File: config.mk
export PLATFORM = asap7
export DESIGN_NAME = alu_issue_ctrl
export DESIGN_NICKNAME = d
export VERILOG_FILES = /design/src/rtl/alu_pkg.sv /design/src/rtl/alu_op_decode.sv /design/src/rtl/alu_issue_ctrl.sv
export SDC_FILE = /design/constraint.sdc
export NUM_CORES = 1
export LEC_CHECK = 0
export ABC_AREA = 0
export BUFFER_PORTS_ARGS = -buffer_cell BUFx2_ASAP7_75t_R
export CORE_UTILIZATION = 55
export CORNER = WC
export DETAILED_ROUTE_END_ITERATION = 12
export PLACE_DENSITY_LB_ADDON = 0.25
export SKIP_LAST_GASP = 1
export SLEW_MARGIN = 40
export SYNTH_ARGS = -nofsm -noshare
export SYNTH_HDL_FRONTEND = slang
export SYNTH_SLANG_ARGS = --single-unit
export TNS_END_PERCENT = 50
File: constraint.sdc
# times in ps, capacitances in fF
create_clock -name clk -period 650 [get_ports clk]
set_input_delay 32.5 -clock clk [delete_from_list [all_inputs] [get_ports clk]]
set_output_delay 32.5 -clock clk [all_outputs]
set_load 1 [all_outputs]
File: src/rtl/alu_pkg.sv
// Shared encodings for the ALU issue controller: opcodes, ALU control codes,
// memory/system op encodings, decode classes and FSM states.
package alu_pkg;

    typedef logic [5:0] opcode_t;
    typedef logic [3:0] alu_ctrl_t;

    localparam opcode_t OP_ADD      = 6'd0;
    localparam opcode_t OP_SUB      = 6'd1;
    localparam opcode_t OP_MUL      = 6'd2;
    localparam opcode_t OP_AND      = 6'd3;
    localparam opcode_t OP_OR       = 6'd4;
    localparam opcode_t OP_LDB      = 6'd10;
    localparam opcode_t OP_LDW      = 6'd11;
    localparam opcode_t OP_STB      = 6'd12;
    localparam opcode_t OP_STW      = 6'd13;
    localparam opcode_t OP_MOV      = 6'd14;
    localparam opcode_t OP_BEQ      = 6'd30;
    localparam opcode_t OP_JUMP     = 6'd31;
    localparam opcode_t OP_TLBWRITE = 6'd32;
    localparam opcode_t OP_IRET     = 6'd33;

    localparam alu_ctrl_t ALU_ADD = 4'd0;
    localparam alu_ctrl_t ALU_SUB = 4'd1;
    localparam alu_ctrl_t ALU_MUL = 4'd2;
    localparam alu_ctrl_t ALU_AND = 4'd3;
    localparam alu_ctrl_t ALU_OR  = 4'd4;

    typedef enum logic [1:0] {MEM_LDB, MEM_LDW, MEM_STB, MEM_STW} mem_op_t;
    typedef enum logic       {SYS_TLBWRITE, SYS_IRET} sys_op_t;

    typedef enum logic [1:0] {B_RT, B_IMM, B_ZERO} b_sel_t;

    typedef enum logic [2:0] {
        CL_ALU, CL_MOV, CL_MEM, CL_BEQ, CL_JUMP, CL_SYS, CL_UNDEF
    } op_class_t;

    typedef enum logic [1:0] {S_IDLE, S_DECODE, S_EXEC, S_WB} state_t;

endpackage

File: src/rtl/alu_op_decode.sv
// Combinational opcode decoder: maps a 6-bit opcode to the ALU control code,
// the second-operand source and the retirement class.
module alu_op_decode
    import alu_pkg::*;
(
    input  logic [5:0] op,
    output alu_ctrl_t  alu_ctrl,
    output b_sel_t     b_sel,
    output op_class_t  op_class
);

    // NOTE: every output gets a default before the case so no path can infer a latch.
    always_comb begin
        alu_ctrl = ALU_ADD;
        b_sel    = B_ZERO;
        op_class = CL_UNDEF;
        case (op)
            OP_ADD, OP_SUB, OP_MUL, OP_AND, OP_OR: begin
                alu_ctrl = op[3:0];
                b_sel    = B_RT;
                op_class = CL_ALU;
            end
            OP_LDB, OP_LDW, OP_STB, OP_STW: begin
                alu_ctrl = ALU_ADD;
                b_sel    = B_IMM;
                op_class = CL_MEM;
            end
            OP_MOV: begin
                alu_ctrl = ALU_OR;
                b_sel    = B_ZERO;
                op_class = CL_MOV;
            end
            OP_BEQ: begin
                alu_ctrl = ALU_SUB;
                b_sel    = B_RT;
                op_class = CL_BEQ;
            end
            OP_JUMP:              op_class = CL_JUMP;
            OP_TLBWRITE, OP_IRET: op_class = CL_SYS;
            default:              op_class = CL_UNDEF;
        endcase
    end

endmodule

File: src/rtl/alu_issue_ctrl.sv
// Execute-stage sequencer driving a combinational ALU, one instruction in flight.
// Optional ALU_TRAP_EN adds a trap pulse for undefined opcodes.
module alu_issue_ctrl
    import alu_pkg::*;
#(
    parameter int MUL_LAT = 3,
    parameter int XLEN    = 32
) (
    input  logic            clk,
    input  logic            rst,
    input  logic [31:0]     instr,
    input  logic            instr_valid,
    output logic            instr_ready,
    output logic [4:0]      rs_addr,
    output logic [4:0]      rt_addr,
    input  logic [XLEN-1:0] rs_data,
    input  logic [XLEN-1:0] rt_data,
    output logic [3:0]      alu_ctrl,
    output logic [XLEN-1:0] alu_a,
    output logic [XLEN-1:0] alu_b,
    input  logic [XLEN-1:0] alu_result,
    input  logic            alu_zero,
    output logic            wb_en,
    output logic [4:0]      wb_addr,
    output logic [XLEN-1:0] wb_data,
    output logic            br_taken,
    output logic [XLEN-1:0] br_offset,
    output logic            mem_valid,
    output logic [1:0]      mem_op,
    output logic [XLEN-1:0] mem_addr,
    output logic            sys_valid,
    output logic            sys_op,
`ifdef ALU_TRAP_EN
    output logic            trap,
`endif
    output logic            done
);

    localparam int CNT_W = (MUL_LAT > 1) ? $clog2(MUL_LAT) : 1;

    state_t          state, state_next;
    logic [31:0]     instr_q;
    logic [XLEN-1:0] rs_q, rt_q, result_q;
    logic            zero_q;
    logic [CNT_W-1:0] cnt;

    opcode_t   op;
    alu_ctrl_t dec_ctrl;
    b_sel_t    dec_b_sel;
    op_class_t dec_class;
    logic [XLEN-1:0] imm_sext;
    logic      transfer;
    logic      skip_exec;

    assign op       = instr_q[31:26];
    assign rs_addr  = instr_q[25:21];
    assign rt_addr  = instr_q[20:16];
    assign imm_sext = {{(XLEN-16){instr_q[15]}}, instr_q[15:0]};
    assign transfer = instr_valid && (state == S_IDLE);
    assign skip_exec = (dec_class == CL_JUMP) || (dec_class == CL_SYS) ||
                       (dec_class == CL_UNDEF);

    alu_op_decode u_decode (
        .op       (op),
        .alu_ctrl (dec_ctrl),
        .b_sel    (dec_b_sel),
        .op_class (dec_class)
    );

    // NOTE: sequential state uses non-blocking assignments so every register samples pre-edge values.
    always_ff @(posedge clk) begin
        if (rst) state <= S_IDLE;
        else     state <= state_next;
    end

    always_comb begin
        state_next = state;
        case (state)
            S_IDLE:   if (transfer) state_next = S_DECODE;
            S_DECODE: state_next = skip_exec ? S_WB : S_EXEC;
            S_EXEC:   if (cnt == '0) state_next = S_WB;
            S_WB:     state_next = S_IDLE;
            default:  state_next = S_IDLE;
        endcase
    end

    always_ff @(posedge clk) begin
        if (rst) begin
            instr_q  <= '0;
            rs_q     <= '0;
            rt_q     <= '0;
            result_q <= '0;
            zero_q   <= 1'b0;
            cnt      <= '0;
        end else begin
            if (transfer) instr_q <= instr;
            if (state == S_DECODE) begin
                rs_q <= rs_data;
                rt_q <= rt_data;
                cnt  <= (dec_class == CL_ALU && dec_ctrl == ALU_MUL) ? CNT_W'(MUL_LAT - 1) : '0;
            end
            // Result is captured on the edge that leaves EXEC, after the last hold cycle.
            if (state == S_EXEC) begin
                if (cnt == '0) begin
                    result_q <= alu_result;
                    zero_q   <= alu_zero;
                end else begin
                    cnt <= cnt - 1'b1;
                end
            end
        end
    end

    always_comb begin
        instr_ready = (state == S_IDLE);
        alu_ctrl    = ALU_ADD;
        alu_a       = '0;
        alu_b       = '0;
        wb_en       = 1'b0;
        wb_addr     = '0;
        wb_data     = '0;
        br_taken    = 1'b0;
        br_offset   = '0;
        mem_valid   = 1'b0;
        mem_op      = '0;
        mem_addr    = '0;
        sys_valid   = 1'b0;
        sys_op      = 1'b0;
        done        = 1'b0;
`ifdef ALU_TRAP_EN
        trap        = 1'b0;
`endif
        if (state == S_EXEC) begin
            alu_ctrl = dec_ctrl;
            alu_a    = rs_q;
            case (dec_b_sel)
                B_RT:    alu_b = rt_q;
                B_IMM:   alu_b = imm_sext;
                default: alu_b = '0;
            endcase
        end
        if (state == S_WB) begin
            done = 1'b1;
            case (dec_class)
                CL_ALU, CL_MOV: begin
                    wb_en   = (instr_q[15:11] != 5'd0);
                    wb_addr = instr_q[15:11];
                    wb_data = result_q;
                end
                CL_MEM: begin
                    mem_valid = 1'b1;
                    mem_op    = 2'(op - OP_LDB);
                    mem_addr  = result_q;
                end
                CL_BEQ: begin
                    br_taken  = zero_q;
                    br_offset = imm_sext;
                end
                CL_JUMP: begin
                    br_taken  = 1'b1;
                    br_offset = imm_sext;
                end
                CL_SYS: begin
                    sys_valid = 1'b1;
                    sys_op    = op[0];
                end
                default: begin
`ifdef ALU_TRAP_EN
                    trap = 1'b1;
`endif
                end
            endcase
        end
    end

endmodule

File: asap7_excerpts/config.mk
# Some lines of asap7/config.mk
# A value set with ?= is a default, which the design's own settings replace.
export DONT_USE_CELLS          = *x1p*_ASAP7* *xp*_ASAP7*
export DONT_USE_CELLS          += SDF* ICG*
export PLACE_DENSITY ?= 0.60
export MIN_ROUTING_LAYER       ?= M2
export MIN_CLK_ROUTING_LAYER   ?= M4
export MAX_ROUTING_LAYER       ?= M7
File: asap7_excerpts/tech.lef
# Some lines of asap7/lef/asap7_tech_1x_201209.lef
LAYER M2
  TYPE ROUTING ;
  DIRECTION HORIZONTAL ;
  WIDTH 0.018 ;
  PITCH 0.045 0.036 ;
END M2
LAYER M3
  TYPE ROUTING ;
  DIRECTION VERTICAL ;
  PITCH 0.036 ;
  WIDTH 0.018 ;
END M3
LAYER M4
  TYPE ROUTING ;
  DIRECTION HORIZONTAL ;
  PITCH 0.048 ;
  WIDTH 0.024 ;
END M4
LAYER M5
  TYPE ROUTING ;
  DIRECTION VERTICAL ;
  PITCH 0.048 ;
  WIDTH 0.024 ;
END M5
LAYER M6
  TYPE ROUTING ;
  DIRECTION HORIZONTAL ;
  PITCH 0.064 ;
  WIDTH 0.032 ;
END M6
LAYER M7
  TYPE ROUTING ;
  DIRECTION VERTICAL ;
  PITCH 0.064 ;
  WIDTH 0.032 ;
  TYPE ROUTING ;
  DIRECTION VERTICAL ;
END M7
# Some lines of asap7/lef/asap7sc7p5t_28_R_1x_220121a.lef
SITE asap7sc7p5t
  CLASS CORE ;
  SIZE 0.054 BY 0.270 ;
END asap7sc7p5t
File: asap7_excerpts/setRC.tcl
# Some lines of asap7/setRC.tcl
# Resistance in kohm and capacitance in fF, per um of wire. Final timing uses extracted values instead.
set_layer_rc -layer M2 -resistance 4.62311E-02 -capacitance 1.84542E-01
set_layer_rc -layer M3 -resistance 3.63251E-02 -capacitance 1.53955E-01
set_layer_rc -layer M4 -resistance 2.03083E-02 -capacitance 1.89434E-01
set_layer_rc -layer M5 -resistance 1.93005E-02 -capacitance 1.71593E-01
set_layer_rc -layer M6 -resistance 1.18619E-02 -capacitance 1.76146E-01
set_layer_rc -layer M7 -resistance 1.25311E-02 -capacitance 1.47030E-01
set_wire_rc -signal -resistance 3.23151E-02 -capacitance 1.73323E-01
set_wire_rc -clock -resistance 5.13971E-02 -capacitance 1.44549E-01
File: asap7_excerpts/cells.lib
/* Excerpt of the cell library that the flow read, with its values unchanged. It holds, for a
   selection of cell families, the type with the most instances after synthesis of the first run. It
   also covers part of the worst setup path after synthesis of the first run. Some of that path's
   arcs have their delay table, in full. Further tables are examples, with their first few index
   points only. Units and nominal conditions, the same in each file, are given once. Other cells,
   attributes and tables are omitted. */
/* asap7/lib/NLDM/asap7sc7p5t_INVBUF_RVT_SS_nldm_220122.lib.gz */
library (asap7sc7p5t_INVBUF_RVT_SS_nldm_211120) {
  delay_model : table_lookup;
  capacitive_load_unit (1,ff);
  leakage_power_unit : "1pW";
  time_unit : "1ps";
  voltage_unit : "1V";
  nom_temperature : 100;
  nom_voltage : 0.63;
  operating_conditions (PVT_0P63V_100C) {
    process : 1;
    temperature : 100;
    voltage : 0.63;
  }
  lu_table_template (delay_template_7x7_x1) {
    variable_1 : input_net_transition;
    variable_2 : total_output_net_capacitance;
  }
  cell (BUFx2_ASAP7_75t_R) {
    area : 0.0729;
    leakage_power () {
      value : 1885.9;
    }
    pin (Y) {
      direction : output;
      function : "A";
      timing () {
        related_pin : "A";
        timing_sense : positive_unate;
        timing_type : combinational;
        cell_fall (delay_template_7x7_x1) {
          index_1 ("5, 10, 20, 40, 80, 160, 320");
          index_2 ("1.44, 2.88, 5.76, 11.52, 23.04, 46.08, 92.16");
          values ( \
            "27.6902, 32.3373, 40.2369, 54.6986, 82.7959, 138.678, 250.223", \
            "29.3422, 33.9744, 41.8852, 56.3616, 84.4575, 140.361, 251.908", \
            "32.9584, 37.607, 45.5072, 60.0092, 88.1342, 144.035, 255.588", \
            "39.9892, 44.6455, 52.5143, 66.8659, 94.9252, 150.788, 262.339", \
            "51.0861, 56.051, 64.2226, 78.8034, 106.827, 162.144, 273.686", \
            "65.5947, 71.0918, 79.6918, 94.6481, 122.853, 178.479, 288.892", \
            "84.2326, 90.3932, 99.7744, 115.247, 143.56, 199.475, 310.949" \
          );
        }
      }
    }
    pin (A) {
      direction : input;
      capacitance : 0.5065;
    }
  }
}
/* asap7/lib/NLDM/asap7sc7p5t_OA_RVT_SS_nldm_211120.lib.gz */
library (asap7sc7p5t_OA_RVT_SS_nldm_211120) {
  cell (OA211x2_ASAP7_75t_R) {
    area : 0.11664;
    leakage_power () {
      value : 2244.72;
    }
    pin (Y) {
      direction : output;
      function : "(A1 * B * C) + (A2 * B * C)";
    }
    pin (A1) {
      direction : input;
      capacitance : 0.452518;
    }
    pin (A2) {
      direction : input;
      capacitance : 0.481403;
    }
    pin (B) {
      direction : input;
      capacitance : 0.364942;
    }
    pin (C) {
      direction : input;
      capacitance : 0.375156;
    }
  }
}
/* asap7/lib/NLDM/asap7sc7p5t_SEQ_RVT_SS_nldm_220123.lib */
library (asap7sc7p5t_SEQ_RVT_SS_nldm_220123) {
  power_lut_template (passive_power_template_7x1) {
    variable_1 : input_transition_time;
  }
  cell (DFFHQNx1_ASAP7_75t_R) {
    area : 0.2916;
    leakage_power () {
      value : 3148.24;
    }
    pin (QN) {
      direction : output;
      function : "IQN";
    }
    pin (CLK) {
      direction : input;
      capacitance : 0.446638;
      internal_power () {
        when : "(!D * !QN)";
        fall_power (passive_power_template_7x1) {
          index_1 ("5, 10, 20");
          values ( \
            "0.451302, 0.449199, 0.445102" \
          );
        }
      }
    }
    pin (D) {
      direction : input;
      capacitance : 0.524726;
    }
    ff (IQN,IQNN) {
      clocked_on : "CLK";
      next_state : "!D";
    }
  }
}
/* asap7/lib/NLDM/asap7sc7p5t_SIMPLE_RVT_SS_nldm_211120.lib.gz */
library (asap7sc7p5t_SIMPLE_RVT_SS_nldm_211120) {
  lu_table_template (delay_template_7x7_x1) {
    variable_1 : input_net_transition;
    variable_2 : total_output_net_capacitance;
  }
  cell (NOR2x1_ASAP7_75t_R) {
    area : 0.08748;
    pin (Y) {
      direction : output;
      function : "(!A * !B)";
      timing () {
        related_pin : "B";
        timing_sense : negative_unate;
        timing_type : combinational;
        cell_rise (delay_template_7x7_x1) {
          index_1 ("5, 10, 20, 40, 80, 160, 320");
          index_2 ("0.72, 1.44, 2.88, 5.76, 11.52, 23.04, 46.08");
          values ( \
            "12.1889, 16.9342, 26.1668, 44.5129, 81.1016, 154.208, 300.317", \
            "13.4956, 18.2622, 27.5688, 45.9378, 82.7083, 155.675, 301.895", \
            "16.5138, 21.2471, 30.6211, 48.9933, 85.4895, 158.619, 304.702", \
            "20.4932, 26.8619, 36.9603, 55.316, 91.9271, 164.929, 310.919", \
            "25.4163, 33.7926, 47.462, 68.3238, 104.858, 177.894, 323.032", \
            "30.898, 42.3245, 60.5409, 88.2329, 130.883, 203.894, 349.498", \
            "36.5327, 51.5052, 75.9461, 112.316, 169.817, 256.109, 400.973" \
          );
        }
      }
    }
    pin (A) {
      direction : input;
      capacitance : 0.940205;
    }
    pin (B) {
      direction : input;
      capacitance : 0.955654;
    }
  }
}
* After elaboration in Yosys (flattened, before gate mapping)
Cells that the tools add are included.
** Word-level totals
- Output and inout bits :: 188
- Logic and storage cells :: 89
- Flip-flop bits (word level) :: 133
** Cells by class
- Mux-type cells :: 36
- Reduce and logical (&&, ||, !) cells :: 18
- Add/sub/neg operators :: 2
- Equality and inequality tests :: 26
** Operators with widths (number)
- 32-bit 2-to-1 mux :: 8
- 32-bit one-hot mux with 2 select lines :: 1
- 6-bit by 4-bit == test with 1-bit output (second input constant) :: 5
- 3-bit one-hot mux with 6 select lines :: 1
- 2-bit 2-to-1 mux :: 8
- 6-bit by 2-bit == test with 1-bit output (second input constant) :: 2
- 6-bit by 5-bit == test with 1-bit output (second input constant) :: 2
- 6-bit == test (second input constant) :: 2
- 4-bit one-hot mux with 3 select lines :: 1
- 1-bit 2-to-1 mux :: 11
- 5-bit 2-to-1 mux :: 2
- 3-bit == test (second input constant) :: 3
- 2-bit one-hot mux with 4 select lines :: 1
- 3-bit by 2-bit == test with 1-bit output (second input constant) :: 2
- 6-bit by 1-bit == test with 1-bit output (second input constant) :: 1
- 6-bit by 3-bit == test with 1-bit output (second input constant) :: 1
- 2-bit logical NOT :: 3
- 6-bit logical NOT :: 1
- 2-bit OR reduction :: 3
- 6-bit OR reduction :: 1
- 5-bit nonzero test :: 1
- 5-bit OR reduction :: 1
- 2-bit by 1-bit == test with 1-bit output (second input constant) :: 2
- 2-bit == test (second input constant) :: 2
- 14 further kinds :: 17

* Logic depth before layout (Yosys ltp)
Gate-level depths: netlist of the first run.
- Word-level depth :: 9
- Depth in mapped cells :: 8
- Mapped depth without buffers :: 5

* By module
From an unflattened synthesis of the first run, not the netlist that was laid out.
** Unflattened totals
- Cells, all modules :: 936
- Area, all modules :: 112.718 um^2
** By module, submodules not included
- alu_issue_ctrl :: times used 1, area an instance 108.738 um^2, cells each 895
- alu_op_decode :: times used 1, area an instance 3.980 um^2, cells each 41

* Least setup slack after synthesis of the first run
No wires, ideal clock.
- Kind :: reg-to-output
- Start :: reg state[1]
- End :: out br_offset[16]
- Required time :: 617.5 ps
- Buffers on the path :: 3
- Cell stages (with the launch flop) :: 7
- Slack :: 218.7 ps
- Arrival time :: 398.8 ps
- Path through :: DFFHQNx1 > BUFx2 > OR4x1 > OR3x1 > BUFx2 > NOR2x1 > BUFx2
** On the way
- Cells in the longest elaborated chain, start to end :: 2
** Ends and longest elaborated chain
- start: declaration :: line alu_issue_ctrl.sv:41 : state_t state, state_next;
- start signal: assignment :: line alu_issue_ctrl.sv:73 : else state <= state_next;
- 2-bit == test :: line alu_issue_ctrl.sv:142 : if (state == S_WB) begin
- 32-bit 2-to-1 mux :: line alu_issue_ctrl.sv:142
- end: declaration :: line alu_issue_ctrl.sv:27 : output logic [XLEN-1:0] br_offset,
Every way passes these cells.

* Worst setup path after layout of the first run
- Start :: reg instr_q[29]
- End :: out alu_b[26]
** On the way
- Cells in the longest elaborated chain, start to end :: 6
- Elaborated cells on any way between the ends :: 17
- Classes of those cells :: eq/ne: 10; mux: 3; reduce/logical: 4
** Ends and longest elaborated chain
- start: declaration :: line alu_issue_ctrl.sv:42 : logic [31:0] instr_q;
- start signal: assignment :: line alu_issue_ctrl.sv:96 : if (transfer) instr_q <= instr;
- 6-bit by 1-bit == test with 1-bit output, or another cell as far along :: line alu_op_decode.sv:17 : case (op)
- 6-bit OR reduction (no line) or 4-bit OR reduction (tied branches)
- 2-bit one-hot mux with 2 select lines * :: line alu_op_decode.sv:17
- 2-bit by 1-bit == test with 1-bit output or 2-bit logical NOT (tied branches) :: line alu_issue_ctrl.sv:136 : case (dec_b_sel)
- 32-bit one-hot mux with 2 select lines * :: line alu_issue_ctrl.sv:136
- 32-bit 2-to-1 mux * :: line alu_issue_ctrl.sv:133 : if (state == S_EXEC) begin
- end: declaration :: line alu_issue_ctrl.sv:20 : output logic [XLEN-1:0] alu_b,
Mark *: on every way between the ends. The rest lies on a longest branch, timed or not.

* Cells and area after synthesis of the first run, for the excerpt's cell types
** Cells by type
- BUFx2 :: number 203, area 14.799 um^2
- DFFHQNx1 :: number 133, area 38.783 um^2
- OA211x2 :: number 132, area 15.396 um^2
- NOR2x1 :: number 91, area 7.961 um^2
- other types (28) :: number 334, area 32.834 um^2
- all cells :: number 893, area 109.773 um^2

* Cell delays on the worst setup path before layout of the first run
No wires, ideal clock.
** Start of the path
- Kind :: reg-to-output
- Launch clock arrival :: 0.0 ps
** Arc by arc
- DFFHQNx1 :: arc CLK->QN, edges rise->fall, input slew 0.0 ps, fanout 1, load capacitance 0.51 fF, arc delay 64.7 ps
- BUFx2 :: arc A->Y, edges fall->fall, input slew 27.8 ps, fanout 9, load capacitance 6.63 fF, arc delay 50.4 ps
- OR4x1 :: arc B->Y, edges fall->fall, input slew 39.8 ps, fanout 1, load capacitance 0.51 fF, arc delay 58.4 ps
- OR3x1 :: arc C->Y, edges fall->fall, input slew 20.8 ps, fanout 1, load capacitance 0.51 fF, arc delay 44.8 ps
- BUFx2 :: arc A->Y, edges fall->fall, input slew 16.7 ps, fanout 8, load capacitance 7.27 fF, arc delay 48.1 ps
- NOR2x1 :: arc B->Y, edges fall->rise, input slew 42.7 ps, fanout 17, load capacitance 9.10 fF, arc delay 77.5 ps
- BUFx2 :: arc A->Y, edges rise->rise, input slew 136.0 ps, fanout 1, load capacitance 1.00 fF, arc delay 55.0 ps
** End of the path
- Arrival time :: 398.8 ps
- Required time :: 617.5 ps
- Slack :: 218.7 ps

==> flow_metrics.tcl, run 1 <==
set metrics [dict create \
    path_max_fanout 20 \
    hold_ws_ps 9.60 \
    p_per_area_mw_per_mm2 4550 \
    ant_nets 0 \
    fillers 924 \
    path_class "reg2out" \
    fin_skew_ps 7.61 \
    drc 0 \
    die_w_um 16.1 \
    synth-seq-cells 133 \
    drv_cap 0 \
    vias 9165 \
    hold_path.class "in2reg" \
    p_leak_nw 2020 \
    grt_overflow 0 \
    numCtsBuffers 17 \
    ir_worst_vdd_v 0.00210 \
    finalCritPeriodShare_pct 97.5 \
    track_usage_pct 12.3 \
    diodes 0 \
    placed_cell_area_um2 120 \
    start_kind "register" \
    first_iter_violations 302 \
    grt_max_degree 82 \
    boundaryPins 320 \
    setup_viol_count_final 0 \
    wl_m2_um 911 \
    cts_tree "built" \
    fin_area_um2 148 \
    p_int_uw 462 \
    max_freq_mhz 1580 \
    tightest_slew_ps 176 \
    endpoint_kind "primary output" \
    ys_seq_area_share_pct 35.3 \
    grt_pass1_vias 8582 \
    routed-wl-m4_um 335 \
    finalCriticalPeriod_ps 634 \
    htreeDepth 4 \
    drt_pre_antenna_iters 4 \
    synth_cell_type_count 32 \
    initial_core_util_pct 55.5 \
    clkTransAtPathRegs_ps 25 \
    cp.arrival_ps 601 \
    dieArea_um2 260 \
    setup_tns_ps 0 \
    wl_per_cell_um 1.93 \
    cts-root-buf "BUFx4" \
    p_sw_share_pct 31.0 \
    place.gp.congestion 0.554 \
    port_buffers 318 \
    status "completed" \
    die_height_um 16.1 \
    r2r_setup_slack_ps 206 \
    final_max_slew_viol_count 0 \
    slew_headroom_pct 45.0 \
    drive_gt1_share_pct 64.1 \
    syn_avg_cell_area_um2 0.123 \
    grt_pass1_wl_um 4190 \
    ff2ff_path_depth 5 \
    worstHoldStart "alu_result[6]" \
    r2r_end "rs_q[21]" \
    clockBufferDepth 2 \
    core_area_um2 198 \
    drt-vias-per-instance 6.51 \
    dr_wl_m3_um 1330 \
    required_ps 618 \
    cts_sinks 133 \
    syn_to_final_growth_pct 34.6 \
    hold_viol_final 0 \
    r2r_start "state[0]" \
    synthesis.instances 893 \
    fp-row-count 52 \
    combinationalPowerShare_pct 28.1 \
    rsz0062_at_grt "yes" \
    syn-cell-area_um2 110 \
    clkPwrFrac_pct 30.2 \
    net-switching-power_uw 208 \
    insertion_delay_ps 123 \
    ys_warn_count 1 \
    whs_endpoint "result_q[6]" \
    routed_wl_um 2720 \
    syn_nets 1025 \
    pwr-share-seq_pct 41.6 \
    fin_nets 1423 \
    holdPathStages 4 \
    place_hpwl_um 1800 \
]
==> sequential cells by signal (all words and copies together) (netlist names) <==
name      flops
result_q     32
rt_q         32
state         2
rs_q         32
instr_q      32
cnt           2
zero_q        1
==> metrics by stage <==
step / setup WS (ps) / total power, mW / util (%) / std cells
floorplan: 219 / 0.449 / - / 893
detailed placement: 135 / 0.443 / 60.5 / 1103
CTS: 13.4 / 0.660 / 72.1 / 1364
global route: -2.11 / 0.691 / 74.7 / 1408
finish: 16.3 / 0.672 / 74.7 / 1408
global placement: 139 / 0.441 / 60.3 / 1101
==> kinds of logic (layout without fill, tap and decap cells) <==
logic type | count (synthesis) | count (layout) | share of synthesized area (%)
DFF | 133 | 133 | 35.3
other | 1 | 1 | 0.0398
AOI/OAI and AO/OA | 222 | 222 | 22.4
buffers and inverters | 252 | 663 | 17.5
xor gates and xnor gates | 2 | 2 | 0.305
and+or+nand+nor | 283 | 283 | 24.5
==> timing repair <==
action | CTS | global route
gates resized for setup | 1 | 3
cloned | 0 | 0
setup buffers | 0 | 2
hold buffers | 229 | 34
hold endpoints to repair | 132 | 17
endpoints found under the setup margin | 8 | 33
==> cells in the mapped netlist (all sizes together) <==
library cell	count	area (µm²)
BUF	229	18.1
DFFHQN	133	38.8
OA211	132	15.4
NOR2	121	12.3
NAND2	117	10.2
AO21	49	4.29
AOI21	35	4.08
INV	23	1.05
OR2	18	1.57
AND2	9	0.846
OR3	5	0.437
AND3	3	0.262
AND4	3	0.306
AND5	2	0.233
NAND3	2	0.321
OAI21	2	0.233
OR4	2	0.204
XNOR2	2	0.335
AO32	1	0.117
AOI221	1	0.204
AOI22	1	0.146
OA21	1	0.102
OR5	1	0.117
TIELO	1	0.0437
==> placed cells by master, fill, tap and decap left out, types with 2 or more instances in the layout <==
cell	count
BUFx12f	2
INVx4	2
AND5x1	2
AND4x1	3
BUFx4	2
BUFx2	588
AO21x1	49
BUFx6f	5
CKINVDCx6p67	2
AND3x1	3
BUFx10	17
NOR2x1	91
OR4x1	2
BUFx3	4
INVx6	3
INVx5	3
NAND3x1	2
AOI21x1	35
INVx3	2
OAI21x1	2
AND2x2	8
OR2x2	17
DFFHQNx1	131
BUFx5	2
OA211x2	132
DFFHQNx2	2
BUFx16f	6
INVx1	21
CKINVDCx5p33	2
NOR2x2	30
NAND2x1	117
OR3x1	5
==> worst max path at each step <==
stage	startpoint	endpoint	slack, ps	cells past startpoint
6_report	instr_q[29]	alu_b[26]	16	6
5_1_grt	instr_q[29]	alu_b[26]	-2	6
4_1_cts	instr_q[29]	alu_b[26]	13	6
3_5_place_dp	instr_q[29]	alu_b[26]	135	6
3_3_place_gp	instr_q[29]	alu_b[26]	139	6
2_1_floorplan	state[1]	br_offset[16]	219	6
==> layer usage <==
metal	vias up	track usage, %	part of all wire, %
M4	184	5.82	12
M3	644	24.1	49
M7	-	0	0
M1	3618	-	-
M6	0	0	0
M5	0	4.41	5.2
M2	4719	25.8	33
==> worst max-delay path: stages, from the launching register on <==
cell and delay, ps:
DFFHQNx2 122, OR2x2 51, OR5x2 122, BUFx3 71, AO21x1 48, AOI21x1 21, BUFx2 35
==> power groups by stage <==
stage                     logic [mW]  clock network, mW  registers (mW)
final                          0.189              0.203           0.280
after global routing           0.197              0.212           0.282
after CTS                      0.177              0.204           0.279
after detailed placement       0.157                  0           0.286
after global placement         0.155                  0           0.286
after floorplan                0.170                  0           0.279
==> cell type report <==
class                      count  area (µm²)  area share [%]
clock buffer                  20        4.13            2.79
clock inverter                12        2.14            1.45
inverter                      23        1.09           0.740
multi-input combinational    507        51.8            35.1
sequential                   133        38.8            26.3
tap                          104        3.03            2.05
tie                            1      0.0437          0.0296
timing repair buffer         608        46.7            31.6
No activity file was read; power rests on OpenSTA's default activity.
==> run 2, diff against run 1 <==
- GPL_TIMING_DRIVEN: default -> 0
- HOLD_SLACK_MARGIN: default -> 15.0
==> run 2 against run 1 <==
Compared with the run above: hold slack improved by 16 ps; core utilization increased by 7.0 points; register-to-register slack improved by 24 ps; sequential power about the same; sequential share of layout area decreased by 2.3 points; critical path depth increased by 1.
==> flow_metrics.tcl, run 2 (synthesis gave the netlist of run 1 again) <==
set metrics [dict create \
    finalCriticalPeriod_ps 618 \
    finalCritPeriodShare_pct 95.1 \
    place_ws_ps 164 \
    fin_skew_ps 8.67 \
    postCtsSetupRepairBufs 0 \
    first_iter_violations 269 \
    r2r_setup_slack_ps 230 \
    fp-row-count 52 \
    fin_ws_ps 31.9 \
    dr_wl_m3_um 1600 \
    clkTransAtPathRegs_ps 25 \
    rsz0062_at_grt "no" \
    grt_overflow 0 \
    setup_viol_count_final 0 \
    ctsHoldBuffers 263 \
    required_ps 618 \
    diodes 0 \
    routed-wl-m4_um 400 \
    clockBufferDepth 2 \
    layout.cells.most_common_list "BUFx2, DFFHQNx1, OA211x2" \
    status "completed" \
    place_hpwl_um 2100 \
    cts_tree "built" \
    hold_path.class "in2reg" \
    cts_sinks 133 \
    final_max_slew_viol_count 0 \
    vias 10400 \
    routed_wl_um 3240 \
    syn_to_final_growth_pct 47.3 \
    layout_commonest_cell "BUFx2" \
    dieArea_um2 260 \
    p_leak_nw 2330 \
    grt_pass1_wl_um 5040 \
    final_core_util_pct 81.7 \
    htreeDepth 4 \
    path_max_fanout 17 \
    drt_pre_antenna_iters 4 \
    cp.arrival_ps 586 \
    insertion_delay_ps 123 \
    start_kind "register" \
    ir_worst_vdd_v 0.00253 \
    max_freq_mhz 1620 \
    placed_cell_area_um2 136 \
    fin_area_um2 162 \
    endpoint_kind "primary output" \
    path_class "reg2out" \
    track_usage_pct 14.9 \
    total_power_uw 732 \
    cts-root-buf "BUFx4" \
    wl_m2_um 1070 \
    drv_cap 0 \
    drt-vias-per-instance 6.49 \
    hold_viol_final 0 \
    drive_gt1_share_pct 68.6 \
    fin_nets 1624 \
    boundaryPins 320 \
    wl_per_cell_um 2.01 \
    ant_nets 0 \
    cts_resized 0 \
    tightest_slew_ps 153 \
    grt_max_degree 18 \
    slew_headroom_pct 52.3 \
    die_w_um 16.1 \
    place.gp.congestion 0.566 \
    numCtsBuffers 17 \
    grt_pass1_vias 10000 \
    drc 0 \
    die_height_um 16.1 \
    p_per_area_mw_per_mm2 4530 \
    port_buffers 317 \
    setup_tns_ps 0 \
    core_area_um2 198 \
    initial_core_util_pct 55.5 \
]
-- run 2: cell types whose count changed in the layout (fill, tap and decap cells not counted), sizes merged --
cell,before,now
CKINVDC,4,3
BUF,628,830
-- run 2: per-layer routing --
layer | vias to the layer above | share of wire (%) | global-route usage (%)
M1 | 4020 | - | -
M2 | 5383 | 33 | 30.6
M7 | - | 0 | 0
M4 | 196 | 12 | 5.78
M5 | 0 | 5.2 | 4.61
M6 | 0 | 0 | 0
M3 | 848 | 49 | 31.3
-- run 2: cell type report --
cell class,count,area [µm²]
Inverter,23,1.05
Tap cell,104,3.03
Clock buffer,21,4.80
Timing Repair Buffer,580,42.3
Clock inverter,11,1.81
Tie cell,1,0.0437
Multi-Input combinational cell,507,51.8
Fill cell,853,36.2
Sequential cell,133,38.8
Buffer,229,18.1
-- run 2: metrics by stage --
step | instances | hold slack [ps]
after global placement | 1314 | 63.8
after floorplan | 893 | 23.8
after global routing | 1609 | 19.6
after CTS | 1609 | 20.1
after detailed placement | 1314 | 63.7
final | 1609 | 25.5
-- run 2: critical path: stages (launching register included) --
cell	delay, ps
DFFHQNx1	73
BUFx2	53
OR4x1	61
OR3x1	48
BUFx2	53
NOR2x1	85
BUFx2	57
BUFx2	30
-- run 2: power breakdown --
| group | switching [mW] | leakage [nW] | total (mW) | internal, mW |
|---|---|---|---|---|
| sequential | 0.0318 | 363 | 0.278 | 0.246 |
| combinational | 0.103 | 1850 | 0.233 | 0.128 |
| clock | 0.0894 | 122 | 0.222 | 0.132 |
| total | 0.224 | 2330 | 0.732 | 0.506 |
-- run 2: worst paths after layout --
| check | cells past startpoint | start | to |
|---|---|---|---|
| setup / recovery | 7 | state[1] | br_offset[17] |
| hold / removal | 4 | instr_valid | state[0] |
| setup reg to reg | 7 | state[1] | instr_q[21] |
| hold reg to reg | 3 | cnt[1] | cnt[0] |
==> run 3, diff against run 2 <==
- GPL_TIMING_DRIVEN: 0 -> default
==> run 3 against run 2 <==
Compared with the run above: final cell count decreased by 4.5%; combinational power decreased by 6%; core utilization decreased by 2.6 points; first-iteration DRC count decreased by 21%; global-route usage decreased by 2.4 points; highest routed layer unchanged; clock skew increased by 0.30 ps; die area unchanged; maximum frequency decreased by 2.3%.
==> flow_metrics.tcl, run 3 (synthesis gave the netlist of run 1 again) <==
set metrics [dict create \
    cp_slowest_cell "DFFHQNx2" \
    core_area_um2 198 \
    fin_ws_ps 17.2 \
    placed_cells 1103 \
    drt_pre_antenna_iters 4 \
    ir_worst_vdd_v 0.00208 \
    finalCritPeriodShare_pct 97.4 \
    grt_pass1_wl_um 4240 \
    net-switching-power_uw 220 \
    clkPwrFrac_pct 29.1 \
    grt_pass1_vias 8543 \
    fin_area_um2 157 \
    port_buffers 318 \
    setup_viol_count_final 0 \
    drc 0 \
    routed_wl_um 3050 \
    required_ps 618 \
    routed-wl-m4_um 354 \
    track_usage_pct 12.5 \
    path_class "reg2out" \
    status "completed" \
    placed_cell_area_um2 120 \
    start_kind "register" \
    p_sw_share_pct 31.2 \
    diodes 0 \
    dr_wl_m3_um 1540 \
    final_max_slew_viol_count 0 \
    r2r_setup_slack_ps 167 \
    path_max_fanout 15 \
    die_w_um 16.1 \
    first_iter_violations 213 \
    place.gp.congestion 0.554 \
    r2r_end "rs_q[19]" \
    holdPathStages 4 \
    boundaryPins 320 \
    layout.cells.most_common_list "BUFx2, OA211x2, DFFHQNx1" \
    crit_path_start "instr_q[27]" \
    endpoint_kind "primary output" \
    clockBufferDepth 2 \
    p_per_area_mw_per_mm2 4500 \
    setup_tns_ps 0 \
    hold_viol_final 0 \
    insertion_delay_ps 124 \
    instances_no_fill 1536 \
    syn_to_final_growth_pct 42.7 \
    path_cells "XNOR2x1, OR4x1, OR3x1, BUFx6f, BUFx16f, BUFx16f, NOR2x2, BUFx2" \
    vias 10000 \
    whs_endpoint "state[0]" \
    top_layer_used "M5" \
    critPathTopFamily "buffers and inverters" \
    wl_m2_um 996 \
    place_ws_ps 135 \
    slew_headroom_pct 36.2 \
    fin_skew_ps 8.97 \
    drt-vias-per-instance 6.53 \
    fin_nets 1551 \
    p_int_uw 483 \
    place_hpwl_um 1800 \
    dieArea_um2 260 \
    grt_max_degree 82 \
    clkTransAtPathRegs_ps 25 \
    p_leak_nw 2220 \
    critical_path.max_stage_delay_ps 120 \
    die_height_um 16.1 \
    cts_tree "built" \
    max_freq_mhz 1580 \
    worstHoldStart "instr_valid" \
    pwr-share-seq_pct 39.8 \
    cts-root-buf "BUFx4" \
    initial_core_util_pct 55.5 \
    ff2ff_path_depth 8 \
    timing.critical_path.buf_inv 4 \
    wl_per_cell_um 1.99 \
    cp.arrival_ps 600 \
    numCtsBuffers 17 \
    path_common_cell "BUFx16f" \
    drv_cap 0 \
    grt_overflow 0 \
    ant_nets 0 \
    finalCriticalPeriod_ps 633 \
    hold_ws_ps 20.0 \
    drive_gt1_share_pct 67.3 \
    r2r_start "state[0]" \
    layout_commonest_cell "BUFx2" \
    tightest_slew_ps 204 \
    htreeDepth 4 \
    hold_path.class "in2reg" \
    combinationalPowerShare_pct 31.1 \
    cts_sinks 133 \
    fp-row-count 52 \
]
## run 3: cell types whose count changed in the layout (fill, tap and decap cells not counted), moves of 2 or more
cell,change
BUFx2,-64
BUFx3,-10
BUFx16f,+4
BUFx6f,-3
BUFx24,-2
BUFx4f,-2
BUFx5,+2
CKINVDCx6p67,+2
DFFHQNx1,-2
DFFHQNx2,+2
## run 3: what timing repair did
item                                   in CTS  in global routing
setup buffers                               0                  3
setup endpoints to repair                   8                 35
hold buffers                              228                165
endpoints found under the hold margin     132                 55
gates resized for setup                     1                  3
## run 3: power by group through the flow
stage	combinational [mW]	clock, mW	sequential [mW]
2_1_floorplan	0.170	0	0.279
3_3_place_gp	0.155	0	0.286
3_5_place_dp	0.157	0	0.286
4_1_cts	0.188	0.204	0.279
5_1_grt	0.229	0.212	0.282
6_report	0.219	0.205	0.281
## run 3: worst max-delay path by stage
stage / endpoint / cells past startpoint / slack [ps]
global route: mem_addr[30] / 8 / -2
global placement: alu_b[26] / 6 / 139
CTS: alu_b[26] / 6 / 13
floorplan: br_offset[16] / 6 / 219
detailed placement: alu_b[26] / 6 / 135
finish: mem_addr[30] / 8 / 17
## run 3: per-stage QoR
step | utilization [%] | total power, mW
4_1_cts | 72.1 | 0.671
3_5_place_dp | 60.5 | 0.443
5_1_grt | 79.1 | 0.723
3_3_place_gp | 60.3 | 0.441
6_report | 79.1 | 0.705
2_1_floorplan | - | 0.449
## run 3: layout make-up
cell class	instances	area, µm²
Inverter	23	1.09
Fill cell	839	41.3
Clock buffer	20	4.13
Clock inverter	12	2.14
Timing Repair Buffer	736	55.5
Multi-Input combinational cell	507	51.8
Tap cell	104	3.03
Tie cell	1	0.0437
Sequential cell	133	38.8
## run 3: per-layer routing
metal  GRT usage, %  vias up
M1                -     3874
M2             25.8     5182
M3             24.5      770
M4             5.99      207
M5             4.78        0
M6                0        0
M7                0        -
## run 3: worst register-to-register path: stages, from the launching register on
cell and delay, ps:
DFFHQNx1 127, INVx1 57, NAND2x1 44, BUFx6f 44, BUFx16f 39, BUFx16f 52
NAND2x1 30, OA211x2 55, BUFx2 31
